File: src/rtl/determinante_seq_if.sv
// Handshake/data bundle for the sequential determinant unit.
// The ovf signal exists only when DET_OVF_EN is defined.
interface determinante_seq_if #(
    parameter int ELEM_W = 8,
    parameter int ACC_W  = 32
);
    logic                    start;
    logic                    mode;
    logic [9*ELEM_W-1:0]     matriz;
    logic                    busy;
    logic                    done;
    logic signed [ACC_W-1:0] det;
`ifdef DET_OVF_EN
    logic                    ovf;
`endif

    modport master (
        output start, mode, matriz,
        input  busy, done, det
`ifdef DET_OVF_EN
        , input ovf
`endif
    );

    modport slave (
        input  start, mode, matriz,
        output busy, done, det
`ifdef DET_OVF_EN
        , output ovf
`endif
    );
endinterface

File: src/rtl/determinante_seq.sv
// Sequential 2x2 / 3x3 signed determinant with one shared multiplier.
// 2x2: acc = a*d, then acc -= b*c (3-cycle latency).
// 3x3: Sarrus terms as tmp = x*y then acc +/-= tmp*z (13-cycle latency).
// Optional macro DET_OVF_EN adds the ovf output and saturates det.
module determinante_seq #(
    parameter int ELEM_W = 8,
    parameter int ACC_W  = 32
) (
    input logic               clk,
    input logic               rst_n,
    determinante_seq_if.slave bus
);
    localparam int FULL_W = 3*ELEM_W + 2;
    localparam int PROD_W = 3*ELEM_W;
    localparam int TMP_W  = 2*ELEM_W;

    typedef enum logic [1:0] {IDLE, CALC, DONE} state_t;

    state_t                     state_q, state_d;
    logic [9*ELEM_W-1:0]        mat_q;
    logic                       mode_q;
    logic [3:0]                 step_q;
    logic signed [FULL_W-1:0]   acc_q, acc_d;
    logic signed [TMP_W-1:0]    tmp_q;
    logic signed [ACC_W-1:0]    det_q, det_d;
    logic signed [TMP_W-1:0]    mul_x;
    logic signed [ELEM_W-1:0]   mul_y;
    logic signed [PROD_W-1:0]   prod;
    logic                       sub, last, write_acc, write_tmp;
    logic                       accept, finish;
    logic [2:0]                 k;
    int unsigned                xi, yi, zi;

    // Element idx (0..8) of the row-major packing, element 0 at the MSBs.
    function automatic logic signed [ELEM_W-1:0] elem(input logic [9*ELEM_W-1:0] m,
                                                      input int unsigned idx);
        return m[(8-idx)*ELEM_W +: ELEM_W];
    endfunction

    // Operand selection for the shared multiplier and accumulator update.
    // In 2x2 mode a,b,c,d are the low four elements, i.e. indices 5..8.
    always_comb begin
        xi        = 0;
        yi        = 0;
        zi        = 0;
        sub       = 1'b0;
        last      = 1'b0;
        mul_x     = '0;
        mul_y     = '0;
        write_acc = 1'b0;
        write_tmp = 1'b0;
        k         = step_q[3:1];
        if (!mode_q) begin
            last      = (step_q == 4'd1);
            write_acc = 1'b1;
            if (!step_q[0]) begin
                mul_x = TMP_W'(elem(mat_q, 5));
                mul_y = elem(mat_q, 8);
            end else begin
                mul_x = TMP_W'(elem(mat_q, 6));
                mul_y = elem(mat_q, 7);
                sub   = 1'b1;
            end
        end else begin
            last = (step_q == 4'd11);
            case (k)
                3'd0:    begin xi = 0; yi = 4; zi = 8; end
                3'd1:    begin xi = 1; yi = 5; zi = 6; end
                3'd2:    begin xi = 2; yi = 3; zi = 7; end
                3'd3:    begin xi = 2; yi = 4; zi = 6; sub = 1'b1; end
                3'd4:    begin xi = 1; yi = 3; zi = 8; sub = 1'b1; end
                3'd5:    begin xi = 0; yi = 5; zi = 7; sub = 1'b1; end
                default: begin xi = 0; yi = 0; zi = 0; end
            endcase
            if (!step_q[0]) begin
                mul_x     = TMP_W'(elem(mat_q, xi));
                mul_y     = elem(mat_q, yi);
                write_tmp = 1'b1;
            end else begin
                mul_x     = tmp_q;
                mul_y     = elem(mat_q, zi);
                write_acc = 1'b1;
            end
        end
        prod  = PROD_W'(mul_x) * PROD_W'(mul_y);
        acc_d = sub ? acc_q - FULL_W'(prod) : acc_q + FULL_W'(prod);
    end

`ifdef DET_OVF_EN
    localparam int EXT_W = (ACC_W > FULL_W) ? ACC_W : FULL_W;
    logic signed [EXT_W-1:0] acc_ext;
    logic [EXT_W-ACC_W:0]    hi;
    logic                    ovf_d, ovf_q;

    // Saturate to the ACC_W range; overflow when the bits above the
    // ACC_W sign bit are not a pure sign extension.
    always_comb begin
        acc_ext = EXT_W'(acc_d);
        hi      = acc_ext[EXT_W-1:ACC_W-1];
        ovf_d   = !((&hi) || !(|hi));
        if (ovf_d)
            det_d = acc_ext[EXT_W-1] ? {1'b1, {(ACC_W-1){1'b0}}}
                                     : {1'b0, {(ACC_W-1){1'b1}}};
        else
            det_d = acc_ext[ACC_W-1:0];
    end
    assign bus.ovf = ovf_q;
`else
    // Two's-complement wrap (or sign extension) to ACC_W.
    always_comb begin
        det_d = ACC_W'(acc_d);
    end
`endif

    // Next-state logic: start is taken in IDLE and DONE, ignored in CALC.
    always_comb begin
        state_d = state_q;
        accept  = 1'b0;
        finish  = 1'b0;
        case (state_q)
            IDLE: begin
                if (bus.start) begin
                    state_d = CALC;
                    accept  = 1'b1;
                end
            end
            CALC: begin
                if (last) begin
                    state_d = DONE;
                    finish  = 1'b1;
                end
            end
            DONE: begin
                if (bus.start) begin
                    state_d = CALC;
                    accept  = 1'b1;
                end else begin
                    state_d = IDLE;
                end
            end
            default: state_d = IDLE;
        endcase
    end

    // State, operand latch, step counter, accumulator and result registers.
    always_ff @(posedge clk) begin
        if (!rst_n) begin
            state_q <= IDLE;
            mat_q   <= '0;
            mode_q  <= 1'b0;
            step_q  <= '0;
            acc_q   <= '0;
            tmp_q   <= '0;
            det_q   <= '0;
`ifdef DET_OVF_EN
            ovf_q   <= 1'b0;
`endif
        end else begin
            state_q <= state_d;
            if (accept) begin
                mat_q  <= bus.matriz;
                mode_q <= bus.mode;
                step_q <= '0;
                acc_q  <= '0;
            end else if (state_q == CALC) begin
                step_q <= step_q + 4'd1;
                if (write_acc)
                    acc_q <= acc_d;
                if (write_tmp)
                    tmp_q <= prod[TMP_W-1:0];
            end
            if (finish) begin
                det_q <= det_d;
`ifdef DET_OVF_EN
                ovf_q <= ovf_d;
`endif
            end
        end
    end

    assign bus.busy = (state_q == CALC);
    assign bus.done = (state_q == DONE);
    assign bus.det  = det_q;
endmodule

File: src/flat_wrapper.sv
// flat-port wrapper written by rule: the top's interface ports become plain ports
module determinante_seq_flat 
#(
    parameter int ELEM_W = 8,
    parameter int ACC_W  = 32
)
  (clk, rst_n, bus_start, bus_mode, bus_matriz, bus_busy, bus_done, bus_det);
  determinante_seq_if #(.ELEM_W(ELEM_W), .ACC_W(ACC_W)) bus_i ();
  input logic clk;
  input logic rst_n;
  input wire logic [$bits(bus_i.start)-1:0] bus_start;
  input wire logic [$bits(bus_i.mode)-1:0] bus_mode;
  input wire logic [$bits(bus_i.matriz)-1:0] bus_matriz;
  output wire logic [$bits(bus_i.busy)-1:0] bus_busy;
  output wire logic [$bits(bus_i.done)-1:0] bus_done;
  output wire logic [$bits(bus_i.det)-1:0] bus_det;
  assign bus_i.start = bus_start;
  assign bus_i.mode = bus_mode;
  assign bus_i.matriz = bus_matriz;
  assign bus_busy = bus_i.busy;
  assign bus_done = bus_i.done;
  assign bus_det = bus_i.det;
  determinante_seq #(.ELEM_W(ELEM_W), .ACC_W(ACC_W)) u_core (.clk(clk), .rst_n(rst_n), .bus(bus_i));
endmodule
File: config.mk
export PLATFORM = ihp-sg13g2
export DESIGN_NAME = determinante_seq_flat
export DESIGN_NICKNAME = d
export VERILOG_FILES = /design/src/rtl/determinante_seq_if.sv /design/src/rtl/determinante_seq.sv /design/src/flat_wrapper.sv
export SDC_FILE = /design/constraint.sdc
export NUM_CORES = 1
export LEC_CHECK = 0
export ABC_AREA = 1
export CAP_MARGIN = 0
export CORE_MARGIN = 30
export CORE_UTILIZATION = 43
export CTS_BUF_LIST = sg13g2_buf_16
export DETAILED_ROUTE_END_ITERATION = 6
export DONT_BUFFER_PORTS = 1
export HOLD_SLACK_MARGIN = 0.05
export RECOVER_POWER = 100
export SETUP_SLACK_MARGIN = 0.15
export SKIP_CTS_REPAIR_TIMING = 1
export SYNTH_ARGS = -nofsm -noshare
export SYNTH_HDL_FRONTEND = slang
export SYNTH_SLANG_ARGS = --single-unit
File: constraint.sdc
create_clock -name clk -period 4.6 [get_ports clk]
set_input_delay 0.23 -clock clk [delete_from_list [all_inputs] [get_ports clk]]
set_output_delay 0.23 -clock clk [all_outputs]
set_load 0.05 [all_outputs]
==> results of run 1 <==
registers in the layout (all words and copies together), names as in the netlist:
register / flops
u_core.acc_q: 26
u_core.bus.det: 26
u_core.mat_q: 72
u_core.mode_q: 1
u_core.state_q: 2
u_core.step_q: 4
u_core.tmp_q: 16
stage by stage:
stage	cell area, µm²	worst slack (ns)
finish	33600	-0.3020
global route	33600	-0.7360
CTS	31580	-0.3892
detailed placement	29290	-0.2937
global placement	29290	-0.09240
floorplan	26570	0.1765
cell families after synthesis:
family                    count (synthesis)  synth area share
AOI/OAI and AO/OA                       505            0.1873
DFF                                     147            0.2823
buffers and inverters                   346            0.1086
other                                     1         0.0002845
and+or+nand+nor                         862            0.2799
xor gates and xnor gates                249            0.1417
synth_stat cells (2+ instances only):
| cell type | n |
|---|---|
| nor2_2 | 20 |
| inv_2 | 11 |
| a221oi_1 | 4 |
| nand3_1 | 130 |
| nand2b_1 | 43 |
| nand2_2 | 83 |
| buf_16 | 2 |
| inv_4 | 10 |
| nor3_1 | 7 |
| and2_1 | 25 |
| a21o_1 | 27 |
| a21oi_2 | 11 |
| or2_1 | 6 |
| dfrbpq_1 | 147 |
| nand2_1 | 347 |
| buf_2 | 17 |
| inv_1 | 206 |
| buf_1 | 58 |
| nand4_1 | 9 |
| buf_8 | 20 |
| nor2_1 | 149 |
| xor2_1 | 119 |
| a22oi_1 | 10 |
| nand3b_1 | 4 |
| xnor2_1 | 130 |
| buf_4 | 20 |
| a21oi_1 | 245 |
| o21ai_1 | 208 |
| nor2b_1 | 38 |
power breakdown:
part	internal [mW]	switching, mW
clock	1.55	0.559
combinational	1.59	1.97
sequential	1.84	0.0554
worst max-delay path: cells and delay by family (launching register included):
family | cells | cell delay (ns)
flip-flops | 1 | 0.19
AO/OA/AOI/OAI | 1 | 0.08
AND/OR/NAND/NOR | 27 | 1.89
XOR/XNOR | 9 | 1.26
buffers and inverters | 17 | 1.36
per-layer routing:
metal | track usage | share of wire
Metal3 | 0.1320 | 0.44
Metal5 | 0 | 0.00052
Metal4 | 0 | 0.031
Metal2 | 0.1954 | 0.53
final cells by class:
class                   count  area, µm²
clock inverters            13      70.76
tie cells                 147       1067
multi-input cells        1616      15810
clock buffers              49       2223
fillers                  3409      25160
flip-flops and latches    147       7207
inverters                 228       1343
repair buffers            687       5873
cells in the final DEF (no fill, tap or decap):
cell type,instances
buf_1,570
nand2_1,309
a21oi_1,231
inv_1,211
o21ai_1,208
tiehi,147
dfrbpq_1,144
nor2_1,137
nand3_1,130
xnor2_1,130
nand2_2,121
xor2_1,119
buf_16,49
dlygate4sd3_1,49
nand2b_1,42
buf_2,41
nor2b_1,34
nor2_2,32
a21o_1,27
a21oi_2,25
and2_1,25
inv_2,19
buf_8,19
inv_4,10
a22oi_1,10
nand4_1,9
buf_4,8
nor3_1,7
or2_1,6
nor2b_2,5
a221oi_1,4
nand3b_1,4
dfrbpq_2,3
inv_8,1
nand2b_2,1
final timing paths:
path | start | to | slack (ns) | cells past startpoint
max | u_core.step_q[3] | u_core.bus.det[18] | -0.30 | 54
min | rst_n | u_core.bus.det[8] | 0.05 | 2
max reg2reg | u_core.step_q[3] | u_core.bus.det[18] | -0.30 | 54
min reg2reg | u_core.mat_q[54] | u_core.mat_q[54] | 0.29 | 2
==> reports/qor.yml, run 1 <==
diodes: 0
port_buffers: 0
nNetsFinal: 2952
synth_seq_cells: 147
slew_violations: 0
rows: 64
dp.final_hpwl_um: 47410
drv_fanout: 1
clock_latency_ns: 0.30
dr_total_vias: 15451
crit_slowest_cell: "dfrbpq_2"
postRouteAntennaNets: 0
grt_max_degree: 117
finalWeightedCongestion: 0.5147
final_core_util: 0.5718
synth_cells: 2110
start_util: 0.4342
synth_ff_type: "dfrbpq_1"
relSlewSlack: 0.5866
yosysTopAreaCell: "dfrbpq_1"
drt-initial-drc-count: 808
avgSynthCellArea_um2: 12.09
wl_per_cell_um: 20.71
endpoint_kind: "register"
syn2layout_area_growth_pct: 31.67
tns_ns: -3.200
status: "complete, but fails checks"
hold_violations: 0
wl_metal3_um: 26260
cts_tree: "done"
tightest_slew_ns: 1.036
min_period_over_period: 1.066
grt_setup_unrepaired: "true"
ys_seq_area_frac: 0.2823
dr.pass1.iters: 5
htreeDepth: 5
clk_pin_slew_ns: 0.02
synthTopCellsByArea: "dfrbpq_1 (28%), nand2_1 (9.9%), a21oi_1 (8.7%)"
hold_class: "input pin to register"
wl_metal2_um: 31630
cts.sinks: 147
antenna_found_initial: 0
crit_required_ns: 4.76
die_area_um2: 92160
route.metal4.wl_um: 1881
die_w_um: 303.6
critPathMaxFanout: 8
well_tap_count: 0
drv_cap: 0
crit_type: "register to register"
synth.distinct_cells: 33
p_per_area_nw_per_um2: 225.2
violations: "fanout limit, setup timing"
fin_worst_skew_ns: 0.01867
drive_above_1_share: 0.1157
start_kind: "register"
viasPerCell: 5.352
grt_first_pass_wirelength_um: 90950
setup_violations: 14
max_stage_delay_ns: 0.19
grt_pass1_vias: 14722
drc: 0
clock_path_buffers: 3
ir_worst_vdd_mv: 8.427
cts_buffers: 49
pin_count: 110
dp_cells: 2682
p_leak_nw: 1764
total_power_mw: 7.565
layout_setup_ws_ns: -0.3020
die_y_um: 303.6
worstPathArrival_ns: 5.06
overflow: 0
cts_root_buf: "buf_16"
synth.cell_area_um2: 25510
core_um2: 58760
fin_cells: 2887
yosysTopAreaCellShare: 0.2823
drt-total-wl_um: 59800
grt_usage: 0.08031
fmax_mhz: 204.0
whs_ns: 0.04670
yosysWarnings: 1
period_needed_ns: 4.902
(Power assumes the default switching activity.)
==> inputs of run 2 (changes only) <==
--- a/config.mk
+++ b/config.mk
@@ -9,9 +9,10 @@
 export CAP_MARGIN = 0
 export CORE_MARGIN = 30
-export CORE_UTILIZATION = 43
+export CORE_UTILIZATION = 55
 export CTS_BUF_LIST = sg13g2_buf_16
 export DETAILED_ROUTE_END_ITERATION = 6
 export DONT_BUFFER_PORTS = 1
 export HOLD_SLACK_MARGIN = 0.05
+export PLACE_DENSITY = 0.74
 export RECOVER_POWER = 100
 export SETUP_SLACK_MARGIN = 0.15
==> constraint.sdc (replaced) <==
create_clock -name clk -period 4.6 [get_ports clk]
set_input_delay 0.23 -clock clk [delete_from_list [all_inputs] [get_ports clk]]
set_output_delay 0.23 -clock clk [all_outputs]
set_load 0.02 [all_outputs]
==> run 2 against run 1 <==
Net effect: the flow still finishes with violations (fanout limit, setup timing); first-iteration DRC count up 12%; combinational power grew 3%; sequential cell count unchanged; wire length grew 3.4%; setup slack worse by 0.22 ns; count of clock-buffer cells in the layout is the same; sequential power about the same; cell count fell by 2.8%; global-route usage is 2.0 points higher; clock skew shrank 0.0091 ns; power increased by 1.5%; non-clock buffer count shrank 80; critical endpoint is now u_core.bus.det[22]; largest cell class unchanged.
==> reports/qor.yml, run 2 (same netlist as run 1, synthesis figures left out) <==
status: "complete, but fails checks"  # unchanged
violations: "fanout limit, setup timing"  # unchanged
period_needed_ns: 5.122  # was 4.902 ns
wl_metal2_um: 32490  # was 31630 µm
max_stage_delay_ns: 0.29  # was 0.19 ns
cts.sinks: 147  # unchanged
dp.final_hpwl_um: 47620  # was 47410 µm
ir_worst_vdd_mv: 10.32  # was 8.427 mV
fmax_mhz: 195.2  # was 204.0 MHz
grt_pass1_vias: 14796  # was 14722
crit_path_start: "u_core.step_q[2]"  # was u_core.step_q[3]
wl_metal3_um: 26100  # was 26260 µm
die_area_um2: 75830  # was 92160 µm²
crit_slowest_cell: "o21ai_1"  # was dfrbpq_2
layout_setup_ws_ns: -0.5219  # was -0.3020 ns
relSlewSlack: 0.7439  # was 0.5866
dr_total_vias: 15668  # was 15451
finalWeightedCongestion: 0.5212  # was 0.5147
r2r_cells: 52  # was 54
fillerInstances: 2176  # was 3409
multi_input_area_um2: 15920  # was 15810 µm²
grt_max_degree: 117  # unchanged
endpoint_kind: "register"  # unchanged
rr_startpoint: "u_core.step_q[2]"  # was u_core.step_q[3]
rows: 56  # was 64
cpMostUsedCell: "nand2_2"
routed.top_layer: "Metal5"  # unchanged
setup_violations: 18  # was 14
grt_setup_unrepaired: "true"  # unchanged
worstReg2RegEnd: "u_core.bus.det[22]"  # was u_core.bus.det[18]
place_ws_ns: -0.3345  # was -0.2937 ns
drv_cap: 0  # unchanged
p_per_area_nw_per_um2: 235.5  # was 225.2 nW/µm²
antenna_found_initial: 0  # unchanged
cts_buffers: 49  # unchanged
cts_root_buf: "buf_16"  # unchanged
worstPathArrival_ns: 5.28  # was 5.06 ns
grt_usage: 0.1008  # was 0.08031
hold_violations: 0  # unchanged
pin_count: 110  # unchanged
final_core_util: 0.7163  # was 0.5718
largest-register: "u_core.mat_q"  # unchanged
postRouteAntennaNets: 0  # unchanged
drc: 0  # unchanged
crit_required_ns: 4.76  # about the same
whs_ns: 0.05118  # was 0.04670 ns
syn2layout_area_growth_pct: 27.80  # was 31.67%
dr.pass1.iters: 4  # was 5
hold_class: "input pin to register"  # unchanged
cts_tree: "done"  # unchanged
clk_pin_slew_ns: 0.02  # about the same
htreeDepth: 5  # unchanged
p_leak_nw: 1029  # was 1764 nW
rrSetupSlack_ns: -0.52  # was -0.30 ns
tightest_slew_ns: 0.6423  # was 1.036 ns
viasPerCell: 5.582  # was 5.352
drt-total-wl_um: 61830  # was 59800 µm
die_w_um: 275.4  # was 303.6 µm
nNetsFinal: 2872  # was 2952
port_buffers: 0  # unchanged
final_cell_mix: "buf_1 (531), nand2_1 (288), a21oi_1 (225)"  # was buf_1 (570), nand2_1 (309), a21oi_1 (231)
start_kind: "register"  # unchanged
min_period_over_period: 1.113  # was 1.066
well_tap_count: 0  # unchanged
clock_path_buffers: 3  # unchanged
diodes: 0  # unchanged
holdPathStages: 2  # unchanged
die_y_um: 275.4  # was 303.6 µm
drv_fanout: 1  # unchanged
endpoint: "u_core.bus.det[22]"  # was u_core.bus.det[18]
clock_latency_ns: 0.29  # was 0.30 ns
critPathMaxFanout: 8  # unchanged
crit_type: "register to register"  # unchanged
core_um2: 45520  # was 58760 µm²
slew_violations: 0  # unchanged
wl_per_cell_um: 22.03  # was 20.71 µm
largest_reg_flops: 72  # unchanged
drt-initial-drc-count: 902  # was 808
overflow: 0  # unchanged
final_common_cell: "buf_1"  # unchanged
grt_first_pass_wirelength_um: 93410  # was 90950 µm
fin_worst_skew_ns: 0.009560  # was 0.01867 ns
route.metal4.wl_um: 3181  # was 1881 µm
regArea_um2: 7207  # unchanged
drive_above_1_share: 0.1286  # was 0.1157
start_util: 0.5605  # was 0.4342
[run 2: cell types whose count changed in the layout (fill, tap and decap cells not counted), sizes merged]
cell	previous run	this run
dlygate4sd3	49	1
buf	687	655
[run 2: how the worst min path moves through the flow]
stage                                     to        startpoint
final                      u_core.bus.det[4]             rst_n
after CTS                 u_core.bus.det[23]             rst_n
after global routing      u_core.bus.det[13]             rst_n
after global placement      u_core.mat_q[45]  u_core.mat_q[45]
after detailed placement    u_core.mat_q[54]  u_core.mat_q[54]
after floorplan             u_core.mat_q[32]  u_core.mat_q[32]
[run 2: routing by layer]
layer / vias to the layer above / track usage
Metal5: - / 0
Metal3: 582 / 0.1591
Metal2: 6968 / 0.2516
Metal4: 6 / 0.002023
Metal1: 8112 / -
[run 2: through the flow]
stage | power (mW) | cells | setup TNS (ns) | cell area, µm²
2_1_floorplan | 4.107 | 2256 | 0 | 26570
6_report | 7.680 | 2807 | -5.645 | 32610
5_1_grt | 8.095 | 2807 | -13.70 | 32610
3_5_place_dp | 5.194 | 2659 | -2.698 | 29110
3_3_place_gp | 5.079 | 2659 | -0.3275 | 29110
4_1_cts | 7.364 | 2721 | -3.596 | 31400
[run 2: power breakdown]
group	internal [mW]	total [mW]	switching, mW
sequential	1.84	1.89	0.0494
combinational	1.59	3.67	2.08
clock	1.55	2.12	0.569
total	4.99	7.68	2.69
[run 2: final cells by class]
cell class	instances	area share
Tie cell	147	0.03272
Sequential cell	147	0.2210
Timing Repair Buffer	607	0.1467
Clock buffer	49	0.06817
Multi-Input combinational cell	1616	0.4883
Inverter	228	0.04084
Clock inverter	13	0.002170
[run 2: critical path, delay by kind of cell (launching register included)]
family / cells / cell delay, ns
AO/OA/AOI/OAI: 7 / 1.15
buffers and inverters: 9 / 0.83
flip-flops: 1 / 0.22
AND/OR/NAND/NOR: 34 / 2.42
XOR/XNOR: 2 / 0.35
==> inputs of run 3 (changes only) <==
Settings changed: ABC_AREA 1 to not set.
==> run 3 against run 2 <==
Net effect: the flow still finishes with violations (fanout limit, setup timing); combinational power is 38% lower; maximum frequency is 12% lower; wire length grew 28%; critical endpoint is now u_core.bus.det[23].
==> reports/qor.yml, run 3 <==
status: "complete, but fails checks"  # unchanged
violations: "fanout limit, setup timing"  # unchanged
slew_violations: 0  # unchanged
viasPerCell: 6.038  # was 5.582
synth_ff_type: "dfrbpq_1"  # unchanged
p_int_mw: 4.414  # was 4.985 mW
fillerInstances: 2599  # was 2176
cts_root_buf: "buf_16"  # unchanged
diodes: 0  # unchanged
crit_required_ns: 4.77  # was 4.76 ns
crit_type: "register to register"  # unchanged
grt_usage: 0.1108  # was 0.1008
min_period_over_period: 1.270  # was 1.113
drive_above_1_share: 0.08595  # was 0.1286
combPwrFrac: 0.362  # was 0.478
hp-start: "rst_n"  # unchanged
well_tap_count: 0  # unchanged
final_core_util: 0.7137  # was 0.7163
finalWeightedCongestion: 0.5547  # was 0.5212
synth.distinct_cells: 41  # was 33
core_um2: 55010  # was 45520 µm²
grt_max_degree: 80  # was 117
yosysTopAreaCell: "dfrbpq_1"  # unchanged
drv_fanout: 4  # was 1
fmax_mhz: 171.1  # was 195.2 MHz
endpoint_kind: "register"  # unchanged
cts_buffers: 49  # unchanged
relSlewSlack: 0.7259  # was 0.7439
grt_first_pass_wirelength_um: 118800  # was 93410 µm
dr_total_vias: 20162  # was 15668
whs_ns: 0.1011  # was 0.05118 ns
ir_worst_vdd_mv: 3.964  # was 10.32 mV
drc: 0  # unchanged
clock_path_buffers: 3  # unchanged
layout_setup_ws_ns: -1.244  # was -0.5219 ns
p_leak_nw: 1249  # was 1029 nW
stdcell_area_um2: 39260  # was 32610 µm²
start_util: 0.5537  # was 0.5605
worstReg2RegEnd: "u_core.bus.det[23]"  # was u_core.bus.det[22]
clk_pin_slew_ns: 0.02  # about the same
cts_tree: "done"  # unchanged
crit_slowest_cell: "or4_1"  # was o21ai_1
synth.cells.most_frequent: "nand2_1 (254), nor2_1 (220), xnor2_1 (204)"  # was nand2_1 (347), a21oi_1 (245), o21ai_1 (208)
avgSynthCellArea_um2: 12.59  # was 12.09 µm²
synth_cells: 2419  # was 2110
holdPathStages: 2  # unchanged
setup_violations: 22  # was 18
nNetsFinal: 3404  # was 2872
yosysTopAreaCellShare: 0.2365  # was 0.2823
dp.final_hpwl_um: 61130  # was 47620 µm
synthTopCellsByArea: "dfrbpq_1 (24%), xnor2_1 (9.7%), mux2_1 (6.2%)"  # was dfrbpq_1 (28%), nand2_1 (9.9%), a21oi_1 (8.7%)
synth_seq_cells: 147  # unchanged
wl_per_cell_um: 23.67  # was 22.03 µm
ys_seq_area_frac: 0.2365  # was 0.2823
period_needed_ns: 5.844  # was 5.122 ns
final_cell_mix: "buf_1 (822), nand2_1 (253), nor2_1 (212)"  # was buf_1 (531), nand2_1 (288), a21oi_1 (225)
dr.pass1.iters: 5  # was 4
tightest_slew_ns: 0.6872  # was 0.6423 ns
grt_setup_unrepaired: "true"  # unchanged
seqPwrFrac: 0.300  # was 0.246
rr_startpoint: "u_core.step_q[2]"  # unchanged
synth.cell_area_um2: 30460  # was 25510 µm²
final_common_cell: "buf_1"  # unchanged
yosysMostFrequentCell: "nand2_1"  # unchanged
clock_power_share: 0.338  # was 0.276
drt-total-wl_um: 79020  # was 61830 µm
largest-register: "u_core.mat_q"  # unchanged
die_area_um2: 87210  # was 75830 µm²
syn2layout_area_growth_pct: 28.90  # was 27.80%
switching_share: 0.2966  # was 0.3508
die_w_um: 295.3  # was 275.4 µm
fin_worst_skew_ns: 0.01205  # was 0.009560 ns
worstPathArrival_ns: 6.01  # was 5.28 ns
hold_class: "input pin to register"  # unchanged
max_stage_delay_ns: 0.26  # was 0.29 ns
rows: 62  # was 56
placed_cell_area_um2: 35810  # was 29110 µm²
postRouteAntennaNets: 0  # unchanged
antenna_found_initial: 0  # unchanged
drv_cap: 0  # unchanged
p_per_area_nw_per_um2: 159.9  # was 235.5 nW/µm²
die_y_um: 295.3  # was 275.4 µm
largest_reg_flops: 72  # unchanged
overflow: 0  # unchanged
total_power_mw: 6.277  # was 7.680 mW
power.switching_mw: 1.862  # was 2.694 mW
hold_violations: 0  # unchanged
drt-initial-drc-count: 1597  # was 902
critPathMaxFanout: 8  # unchanged
htreeDepth: 5  # unchanged
clock_latency_ns: 0.30  # was 0.29 ns
rrSetupSlack_ns: -1.24  # was -0.52 ns
port_buffers: 0  # unchanged
hold_path_end: "u_core.state_q[1]"  # was u_core.bus.det[4]
yosysWarnings: 1  # unchanged
crit_path_start: "u_core.step_q[2]"  # unchanged
grt_pass1_vias: 18176  # was 14796
pin_count: 110  # unchanged
r2r_cells: 43  # was 52
cts.sinks: 147  # unchanged
start_kind: "register"  # unchanged
## run 3: changes by cell type in the layout (fill, tap and decap cells not counted), sizes merged, moves of 58 or more
cell   previous run  this run
buf             655      1018
nand2           430       256
inv             241       104
mux2              0       107
nor3              7        95
and2             25       110
xnor2           130       204
a21oi           256       190
nor2            169       227
## run 3: per-layer routing
| layer | global-route usage | wire length (µm) |
|---|---|---|
| Metal5 | 0 | 39 |
| Metal3 | 0.1432 | 28410 |
| Metal4 | 0.01614 | 8733 |
| Metal2 | 0.3025 | 41840 |
## run 3: cell type report
cell class / count / area (µm²) / area share
clock buffers: 49 / 2223 / 0.05662
clock inverters: 13 / 70.76 / 0.001802
inverters: 91 / 499.0 / 0.01271
multi-input cells: 1911 / 20350 / 0.5183
flip-flops and latches: 147 / 7209 / 0.1836
tie cells: 147 / 1067 / 0.02718
repair buffers: 981 / 7842 / 0.1998
## run 3: worst max-delay path by stage
| stage | slack (ns) | end | cells after the start |
|---|---|---|---|
| after floorplan | -0.57 | u_core.acc_q[25] | 42 |
| after global placement | -0.78 | u_core.acc_q[25] | 39 |
| after detailed placement | -1.05 | u_core.acc_q[24] | 39 |
| after CTS | -1.25 | u_core.bus.det[23] | 36 |
| after global routing | -1.58 | u_core.bus.det[23] | 41 |
| final | -1.24 | u_core.bus.det[23] | 43 |
## run 3: per-stage QoR
stage	TNS, ns	worst slack (ns)	cells
finish	-16.92	-1.244	3339
global route	-24.01	-1.580	3339
CTS	-17.84	-1.246	3252
detailed placement	-13.94	-1.046	3190
global placement	-8.546	-0.7787	3190
floorplan	-4.063	-0.5664	2565
## run 3: worst max-delay path, delay by kind of cell, from the launching register on
kind | cells | cell delay [ns]
compound gates | 18 | 2.10
xor+xnor | 3 | 0.54
buf+inv | 10 | 1.17
flops | 1 | 0.21
simple gates | 12 | 1.71
## run 3: kinds of logic after synthesis
group	after synthesis	synth area share
simple gates	1028	0.2947
compound gates	504	0.1709
buf+inv	360	0.1041
xor+xnor	272	0.1296
flops	147	0.2365
mux	107	0.06393
other cells	1	0.0002383
## run 3: power by group through the flow
stage,combinational [mW],clock (mW),sequential [mW]
global placement,2.01,0,1.89
global route,2.48,2.20,1.89
CTS,2.11,2.13,1.88
detailed placement,2.08,0,1.89
finish,2.27,2.12,1.88
floorplan,1.46,0,1.87
